--- config.mk ---
export PLATFORM = ihp-sg13g2
export DESIGN_NAME = adder_rr_sched_flat
export DESIGN_NICKNAME = d
export VERILOG_FILES = /design/src/rtl/adder_rr_sched_if.sv /design/src/rtl/adder_rr_sched.sv /design/src/flat_wrapper.sv
export SDC_FILE = /design/constraint.sdc
export NUM_CORES = 1
export LEC_CHECK = 0
export BUFFER_PORTS_ARGS = -buffer_cell sg13g2_buf_4
export CAP_MARGIN = 30
export CELL_PAD_IN_SITES_DETAIL_PLACEMENT = 1
export CELL_PAD_IN_SITES_GLOBAL_PLACEMENT = 1
export CORE_UTILIZATION = 39
export CTS_CLUSTER_SIZE = 6
export DETAILED_ROUTE_END_ITERATION = 10
export GPL_TIMING_DRIVEN = 0
export PLACE_DENSITY = 0.95
export SYNTH_ARGS = -nofsm -noshare
export SYNTH_HDL_FRONTEND = slang
export SYNTH_SLANG_ARGS = --single-unit
--- constraint.sdc ---
create_clock -name clk -period 3.67 [get_ports clk]
set_input_delay 0.367 -clock clk [delete_from_list [all_inputs] [get_ports clk]]
set_output_delay 0.367 -clock clk [all_outputs]
set_load 0.02 [all_outputs]
--- src/rtl/adder_rr_sched_if.sv ---
// adder_rr_sched_if: requester-side bus of the round-robin adder scheduler.
// Carries the per-requester operand handshake and the tagged result stream.
// master = requester cluster, slave = scheduler.
interface adder_rr_sched_if #(
  parameter int NUM_REQ = 4,
  parameter int WIDTH   = 8
);
  localparam int ID_W = $clog2(NUM_REQ);

  logic [NUM_REQ-1:0]       req_valid;
  logic [NUM_REQ-1:0]       req_ready;
  logic [NUM_REQ*WIDTH-1:0] req_a;
  logic [NUM_REQ*WIDTH-1:0] req_b;
  logic                     resp_valid;
  logic [ID_W-1:0]          resp_id;
  logic [WIDTH:0]           resp_q;

  modport master (
    output req_valid, req_a, req_b,
    input  req_ready, resp_valid, resp_id, resp_q
  );

  modport slave (
    input  req_valid, req_a, req_b,
    output req_ready, resp_valid, resp_id, resp_q
  );
endinterface

--- src/rtl/adder_rr_sched.sv ---
// adder_rr_sched: shares one registered adder among NUM_REQ requesters.
// A round-robin arbiter picks at most one operand pair per cycle, registers it
// onto the adder inputs, and a {valid,id} shift register follows the operation
// through the adder so the sum comes back tagged with its requester index.
// Defining ADDER_RR_SCHED_STATS_EN adds saturating stat_issued / stat_stall
// counters; without it those ports do not exist.
module adder_rr_sched #(
  parameter int NUM_REQ     = 4,
  parameter int WIDTH       = 8,
  parameter int ADD_LATENCY = 1
) (
  input  logic               clk,
  input  logic               rst,
  input  logic               en,
  adder_rr_sched_if.slave    bus,
  output logic [WIDTH-1:0]   add_a,
  output logic [WIDTH-1:0]   add_b,
  input  logic [WIDTH:0]     add_q
`ifdef ADDER_RR_SCHED_STATS_EN
  ,
  output logic [31:0]        stat_issued,
  output logic [31:0]        stat_stall
`endif
);

  localparam int ID_W = $clog2(NUM_REQ);

  logic [ID_W-1:0]    rr_ptr_q, rr_ptr_d;
  logic [NUM_REQ-1:0] grant_s;
  logic [ID_W-1:0]    grant_id_s;
  logic               xfer_s;

  logic [WIDTH-1:0]   add_a_q, add_a_d;
  logic [WIDTH-1:0]   add_b_q, add_b_d;

  // Stage k holds the op issued k+1 cycles ago; the last stage lines up with add_q.
  logic [ADD_LATENCY:0] pipe_vld_q, pipe_vld_d;
  logic [ID_W-1:0]      pipe_id_q [ADD_LATENCY+1];
  logic [ID_W-1:0]      pipe_id_d [ADD_LATENCY+1];

  logic               resp_valid_q, resp_valid_d;
  logic [ID_W-1:0]    resp_id_q, resp_id_d;
  logic [WIDTH:0]     resp_q_q, resp_q_d;

`ifdef ADDER_RR_SCHED_STATS_EN
  logic [31:0]        stat_issued_q, stat_issued_d;
  logic [31:0]        stat_stall_q, stat_stall_d;
`endif

  // Round-robin search from rr_ptr: first valid requester wins, gated by en.
  always_comb begin
    logic [ID_W-1:0] idx;
    logic            hit;
    grant_s    = {NUM_REQ{1'b0}};
    grant_id_s = {ID_W{1'b0}};
    xfer_s     = 1'b0;
    idx        = {ID_W{1'b0}};
    hit        = 1'b0;
    for (int k = 0; k < NUM_REQ; k++) begin
      idx          = ID_W'((int'(rr_ptr_q) + k) % NUM_REQ);
      hit          = en & bus.req_valid[idx] & ~xfer_s;
      grant_s[idx] = grant_s[idx] | hit;
      grant_id_s   = hit ? idx : grant_id_s;
      xfer_s       = xfer_s | hit;
    end
  end

  // Next state: capture granted operands, advance pointer and tracking pipe, form response.
  always_comb begin
    rr_ptr_d      = rr_ptr_q;
    add_a_d       = add_a_q;
    add_b_d       = add_b_q;
    pipe_vld_d    = {pipe_vld_q[ADD_LATENCY-1:0], xfer_s};
    pipe_id_d[0]  = grant_id_s;
    for (int k = 1; k <= ADD_LATENCY; k++) begin
      pipe_id_d[k] = pipe_id_q[k-1];
    end
    resp_valid_d  = pipe_vld_q[ADD_LATENCY];
    resp_id_d     = resp_id_q;
    resp_q_d      = resp_q_q;

    if (xfer_s) begin
      add_a_d = bus.req_a[int'(grant_id_s)*WIDTH +: WIDTH];
      add_b_d = bus.req_b[int'(grant_id_s)*WIDTH +: WIDTH];
      if (int'(grant_id_s) == NUM_REQ - 1) begin
        rr_ptr_d = {ID_W{1'b0}};
      end else begin
        rr_ptr_d = grant_id_s + ID_W'(1);
      end
    end else begin
      rr_ptr_d = rr_ptr_q;
    end

    // The adder output is only meaningful when the tracked op reaches the end.
    if (pipe_vld_q[ADD_LATENCY]) begin
      resp_id_d = pipe_id_q[ADD_LATENCY];
      resp_q_d  = add_q;
    end else begin
      resp_id_d = resp_id_q;
      resp_q_d  = resp_q_q;
    end
  end

`ifdef ADDER_RR_SCHED_STATS_EN
  // Saturating event counters: issued transfers and cycles with demand but no transfer.
  always_comb begin
    stat_issued_d = stat_issued_q;
    stat_stall_d  = stat_stall_q;
    if (xfer_s && (stat_issued_q != 32'hFFFF_FFFF)) begin
      stat_issued_d = stat_issued_q + 32'd1;
    end else begin
      stat_issued_d = stat_issued_q;
    end
    if ((|bus.req_valid) && !xfer_s && (stat_stall_q != 32'hFFFF_FFFF)) begin
      stat_stall_d = stat_stall_q + 32'd1;
    end else begin
      stat_stall_d = stat_stall_q;
    end
  end

  // Counter registers with synchronous reset.
  always_ff @(posedge clk) begin
    if (rst) begin
      stat_issued_q <= 32'd0;
      stat_stall_q  <= 32'd0;
    end else begin
      stat_issued_q <= stat_issued_d;
      stat_stall_q  <= stat_stall_d;
    end
  end

  assign stat_issued = stat_issued_q;
  assign stat_stall  = stat_stall_q;
`endif

  // State registers; reset drops every in-flight op so no response ever appears for it.
  always_ff @(posedge clk) begin
    if (rst) begin
      rr_ptr_q     <= {ID_W{1'b0}};
      add_a_q      <= {WIDTH{1'b0}};
      add_b_q      <= {WIDTH{1'b0}};
      pipe_vld_q   <= {(ADD_LATENCY+1){1'b0}};
      for (int k = 0; k <= ADD_LATENCY; k++) begin
        pipe_id_q[k] <= {ID_W{1'b0}};
      end
      resp_valid_q <= 1'b0;
      resp_id_q    <= {ID_W{1'b0}};
      resp_q_q     <= {(WIDTH+1){1'b0}};
    end else begin
      rr_ptr_q     <= rr_ptr_d;
      add_a_q      <= add_a_d;
      add_b_q      <= add_b_d;
      pipe_vld_q   <= pipe_vld_d;
      for (int k = 0; k <= ADD_LATENCY; k++) begin
        pipe_id_q[k] <= pipe_id_d[k];
      end
      resp_valid_q <= resp_valid_d;
      resp_id_q    <= resp_id_d;
      resp_q_q     <= resp_q_d;
    end
  end

  assign bus.req_ready  = grant_s;
  assign bus.resp_valid = resp_valid_q;
  assign bus.resp_id    = resp_id_q;
  assign bus.resp_q     = resp_q_q;
  assign add_a          = add_a_q;
  assign add_b          = add_b_q;

endmodule
--- src/flat_wrapper.sv ---
// flat-port wrapper written by rule: the top's interface ports become plain ports
module adder_rr_sched_flat 
#(
  parameter int NUM_REQ     = 4,
  parameter int WIDTH       = 8,
  parameter int ADD_LATENCY = 1
)
  (clk, rst, en, add_a, add_b, add_q, bus_req_valid, bus_req_a, bus_req_b, bus_req_ready, bus_resp_valid, bus_resp_id, bus_resp_q);
  adder_rr_sched_if #(.NUM_REQ(NUM_REQ), .WIDTH(WIDTH)) bus_i ();
  input  logic clk;
  input  logic rst;
  input  logic en;
  output logic [WIDTH-1:0] add_a;
  output logic [WIDTH-1:0] add_b;
  input  logic [WIDTH:0] add_q;
  input wire logic [$bits(bus_i.req_valid)-1:0] bus_req_valid;
  input wire logic [$bits(bus_i.req_a)-1:0] bus_req_a;
  input wire logic [$bits(bus_i.req_b)-1:0] bus_req_b;
  output wire logic [$bits(bus_i.req_ready)-1:0] bus_req_ready;
  output wire logic [$bits(bus_i.resp_valid)-1:0] bus_resp_valid;
  output wire logic [$bits(bus_i.resp_id)-1:0] bus_resp_id;
  output wire logic [$bits(bus_i.resp_q)-1:0] bus_resp_q;
  assign bus_i.req_valid = bus_req_valid;
  assign bus_i.req_a = bus_req_a;
  assign bus_i.req_b = bus_req_b;
  assign bus_req_ready = bus_i.req_ready;
  assign bus_resp_valid = bus_i.resp_valid;
  assign bus_resp_id = bus_i.resp_id;
  assign bus_resp_q = bus_i.resp_q;
  adder_rr_sched #(.NUM_REQ(NUM_REQ), .WIDTH(WIDTH), .ADD_LATENCY(ADD_LATENCY)) u_core (.clk(clk), .rst(rst), .en(en), .bus(bus_i), .add_a(add_a), .add_b(add_b), .add_q(add_q));
endmodule
==> impl_metrics.ini, run 1 <==
[run_status]
status = finished, final reports clean

[clock_tree]
htree_levels = 3
cts_resized = 0
clock-root-buffer = buf_4
cts_setup_buffers = 0
cts_sinks = 36
cts.clk_slew.worst_paths_ps = 40
postCtsHoldBufs = 0
clockBufferDepth = 2
cts_made_buffers = 9
tritoncts = built
insertion_delay_ps = 230

[global_route]
grt_pass1_wl_um = 17090
grt-ovfl-total = 0
grt_max_degree = 9
grt_use_total = 0.08676
grt_pass1_vias = 2392
grt_antenna_before_repair = 0

[placed_design]
pre_cts_slack_ps = 1256
portBuffers = 109
gp_congestion = 0.5797
dp.cells = 397
place_area_mm2 = 0.005842
place_hpwl_um = 9454

[synthesis]
ys_top_cells_by_count = nand2_1 (46), dfrbpq_1 (36), nand3_1 (36)
seq_area_frac_synth = 0.4525
yosysTopAreaCellShare = 0.4525
synth_area_leader_cell = dfrbpq_1
synth.distinct_cells = 29
ys_ff_latch = 36
synth-compound-area-share = 0.06796
syn_inst = 238
muxShareOfSynthArea = 0.08613
synth_comb_area_leader = simple AND/OR/NAND/NOR gates
yosysWarnings = 1
synth.most_common_cell = nand2_1
synth_flop_cell = dfrbpq_1
synth-xor-area-share = 0
syn_area_mm2 = 0.003897
synthSimpleGateAreaFrac = 0.3045
ys_top_cells_by_area = dfrbpq_1 (45%), nand2_1 (8.6%), nand3_1 (8.4%)
avgSynthCellArea_um2 = 16.38

[route]
vias = 2176
routed_via_density = 5.307
routedWlPerCell_um = 27.47
first_pass_iters = 4
first_iter_violations = 88
totalWireLength_um = 11260
drtAntennaViolNets = 0
drc = 0

[sta]
worst_slack_ps = 1259
drv_fanout = 0
setup_violations = 0
rsz0062_at_grt = false
skew_ps = 4.643
fmax_ghz = 0.4147
post-route-period-util = 0.6571
hold_viol = 0
worst_pin_slew_ps = 274.6
slew_headroom = 0.8905
drv_slew = 0
setup-tns-final_ps = 0
min_period_ps = 2411

[worst_setup_path]
path_class = in -> out
critPathBufInv = 8
rrSetupSlack_ps = 1910
cp-start-kind = input pin
cp_cell_sequence = buf_8 > buf_1 > or2_1 > nand3b_1 > a221oi_1 > buf_4 > buf_16 > buf_1 > buf_8 > buf_1 > and3_1 > buf_4
slowest_stage = buf_1
cp_common_cell = buf_1
crit_required_ps = 3300
cp_top_family = buffers and inverters
worst_ep_arrival_time_ps = 2040
cpPeakStageDelay_ps = 200
cp-end-kind = output pin
cp_max_fo = 8

[finish]
finalNonFillerCells = 410
num-fill-cells = 658
finalInstanceArea_mm2 = 0.005995
final_nets = 488
drive_gt1_frac = 0.3366
areaGrowthSynthToFinish_pct = 53.82
n_antenna_cell = 0

[floorplan]
die_x_um = 135.0
start_util = 0.3991
io_pins = 112
core_mm2 = 0.009765
nWellTaps = 0
rows = 26
fp.dieH_um = 135.0
die-area_mm2 = 0.01822

[power]
p_leak_nw = 243.5
power_uw = 949.8
p_per_area_mw_per_mm2 = 158.4
peakVddDrop_mv = 2.029

[worst_hold_path]
hold_path_class = reg -> reg

[job]
drv_cap = 0
-- cell usage in the layout (no fill, tap or decap), drive strengths merged, types with 2 or more instances in the layout --
cell / n
a221oi: 2
nand4: 16
o21ai: 5
a21oi: 17
nor2: 7
nand2b: 17
inv: 8
dfrbpq: 36
tiehi: 36
mux2: 16
and3: 3
nand2: 47
buf: 151
a21o: 2
nor2b: 6
nand3: 36
-- cell type report --
type / count / area, um^2 / share of cell area
multi-input combinational: 179 / 1787 / 0.2981
sequential: 36 / 1764 / 0.2942
timing repair buffer: 124 / 1691 / 0.2821
buffer: 18 / 317.5 / 0.05297
tie: 36 / 261.3 / 0.04358
clock buffer: 9 / 130.6 / 0.02179
clock inverter: 4 / 21.77 / 0.003632
inverter: 4 / 21.77 / 0.003632
-- worst reg2reg max path: stages, from the launching register on --
cell and delay (ps):
dfrbpq_1 220, nand2b_2 120, nand3b_1 110, a221oi_1 190, buf_4 180, buf_16 90, buf_1 200, buf_8 140
buf_1 180, nand3_1 140, nand4_1 70
-- kinds of logic (layout without fill, tap and decap cells) --
kind of cell / Yosys count / in the layout
muxes: 17 / 17
other: 1 / 36
AOI/OAI and AO/OA: 27 / 27
and+or+nand+nor: 135 / 135
buffers and inverters: 22 / 159
DFF: 36 / 36
-- final timing paths --
check,cells after the start,endpoint,from
worst max-delay path,12,bus_req_ready[3],bus_req_valid[2]
worst min-delay path,1,u_core.pipe_id_q[1][1],u_core.pipe_id_q[0][1]
worst max register to register,10,u_core.add_a[3],u_core.rr_ptr_q[0]
worst min register to register,1,u_core.pipe_id_q[1][1],u_core.pipe_id_q[0][1]
-- through the flow --
step	utilization	hold slack, ps
final	0.6139	262.0
after CTS	0.6139	265.3
after floorplan	-	246.4
after global routing	0.6139	274.3
after global placement	0.5871	247.9
after detailed placement	0.5983	253.9
-- sequential cells by signal (all words and copies together), names as in the netlist --
signal	cells
u_core.rr_ptr_q	2
u_core.bus.resp_valid	1
u_core.add_a	8
u_core.pipe_vld_q	2
u_core.add_b	8
u_core.bus.resp_id	2
u_core.pipe_id_q	4
u_core.bus.resp_q	9
-- where the power goes --
part	switching [mW]	total, mW	internal [mW]
logic	0.0811	0.189	0.108
clock network	0.0991	0.192	0.0932
registers	0.00783	0.568	0.560
-- metal layers --
| metal | vias to the layer above | global-route usage | wire (um) |
|---|---|---|---|
| Metal5 | - | 0 | 1 |
| Metal3 | 34 | 0.1324 | 4804 |
| Metal1 | 1167 | - | - |
| Metal2 | 973 | 0.2252 | 6358 |
| Metal4 | 2 | 0.0005212 | 98 |
Power figures use the tool's default switching activity.
==> run 2, diff against run 1 <==
CORE_UTILIZATION = 33   (was 39)
PLACE_DENSITY = 0.88   (was 0.95)
clock period = 2.05 ns   (was 3.67 ns; I/O delays follow)
==> run 2 against run 1 <==
Non-clock buffer count is 6 higher; clock skew up 3.3 ps; worst hold slack worse by 120 ps; sequential power is 80% higher; cell count is 1.5% higher; largest cell class unchanged; flip-flop and latch count unchanged; critical path type is now reg -> out; first-iteration DRC count is 3.4% lower; total power up 79%; register-to-register slack got worse by 1600 ps; core utilization is 8.5 points lower; combinational power rose by 81%.
==> impl_metrics.ini, run 2 (synthesis results as in run 1) <==
[sta]
worst_slack_ps = 142.1
setup-tns-final_ps = 0
skew_ps = 7.900
hold_viol = 0
hold_slack_ps = 138.6
fmax_ghz = 0.5241
post-route-period-util = 0.9307
setup_violations = 0
rsz0062_at_grt = false
drv_fanout = 0
min_period_ps = 1908
slew_headroom = 0.9028
drv_slew = 0
worst_pin_slew_ps = 243.7

[worst_setup_path]
cp-start-kind = flip-flop
cp_max_fo = 8
worst_ep_arrival_time_ps = 1700
path_class = reg -> out
cp-end-kind = output pin
crit_required_ps = 1850

[finish]
fin_util = 0.5286
drive_gt1_frac = 0.3365
largest_reg_flops = 9
mostFrequentLayoutCells = buf_4 (119), nand2_1 (46), nand3_1 (36), dfrbpq_1 (36), tiehi (36)
n_antenna_cell = 0
finalNonFillerCells = 416
finalInstanceArea_mm2 = 0.006042
final_common_cell = buf_4
final_nets = 494
areaGrowthSynthToFinish_pct = 55.03

[global_route]
grt_antenna_before_repair = 0
grt_use_total = 0.07796
grt-ovfl-total = 0
metal4_usage = 0
grt_pass1_vias = 2429
use_metal2 = 0.1984
grt_use_metal3 = 0.1220
globalRoute.busiestLayer = Metal2
grt_max_degree = 9
grt_pass1_wl_um = 17550

[route]
drc = 0
routedWlPerCell_um = 27.88
vias = 2149
totalWireLength_um = 11600
first_pass_iters = 4
first_iter_violations = 85
drtAntennaViolNets = 0
routed_via_density = 5.166

[floorplan]
nWellTaps = 0
die_x_um = 143.7
rows = 28
die-area_mm2 = 0.02064
core_mm2 = 0.01143
fp.dieH_um = 143.7
io_pins = 112
start_util = 0.3410

[clock_tree]
cts_made_buffers = 9
clock-root-buffer = buf_4
htree_levels = 3
cts.clk_slew.worst_paths_ps = 50
cts_sinks = 36
tritoncts = built
clockBufferDepth = 2
insertion_delay_ps = 230

[placed_design]
place_area_mm2 = 0.005842
gp_congestion = 0.5582
portBuffers = 109
place_hpwl_um = 9681
pre_cts_slack_ps = -56.49
dp.cells = 397

[power]
power_mw = 1.703
p_per_area_mw_per_mm2 = 281.8
peakVddDrop_mv = 3.317
p_leak_nw = 340.8

[job]
drv_cap = 0

[worst_hold_path]
hold_path_class = in -> reg

[run_status]
status = finished, final reports clean
-- run 2: power breakdown --
group          total [mW]  internal [mW]  switching, mW
registers            1.02           1.00         0.0151
clock network       0.343          0.167          0.176
logic               0.342          0.197          0.145
total                1.70           1.37          0.336
-- run 2: cell type report --
cell class | instances | area [um^2]
Fill cell | 804 | 5389
Buffer | 18 | 317.5
Clock buffer | 9 | 130.6
Clock inverter | 4 | 21.77
Timing Repair Buffer | 130 | 1738
Multi-Input combinational cell | 179 | 1787
Tie cell | 36 | 261.3
Inverter | 4 | 21.77
Sequential cell | 36 | 1764
-- run 2: worst max-delay path: stages, from the launching register on --
cell and delay, ps:
dfrbpq_1 210, nand2b_2 110, nand3b_1 120, a221oi_1 170, buf_4 160, buf_16 80
buf_2 140, buf_8 110, buf_2 130, and3_1 150, buf_4 100
-- run 2: path summary, 6_finish.rpt --
| path | from | to | slack, ps | depth (start not counted) |
|---|---|---|---|---|
| max | u_core.rr_ptr_q[0] | bus_req_ready[3] | 140 | 10 |
| min | rst | u_core.pipe_vld_q[0] | 140 | 2 |
| max reg2reg | u_core.rr_ptr_q[0] | u_core.add_a[7] | 320 | 10 |
| min reg2reg | u_core.pipe_id_q[0][0] | u_core.pipe_id_q[1][0] | 270 | 1 |
-- run 2: per-layer routing --
layer | vias up | wire length, um
Metal5 | - | 0
Metal4 | 0 | 32
Metal3 | 10 | 5055
Metal2 | 962 | 6509
Metal1 | 1177 | -
-- run 2: repair_timing --
action | 4_1_cts | 5_1_grt
pin swaps | 0 | 1
hold buffers | 0 | 0
setup buffers | 0 | 6
gates resized for setup | 2 | 0
gates cloned | 0 | 0
setup endpoints to repair | 1 | 1
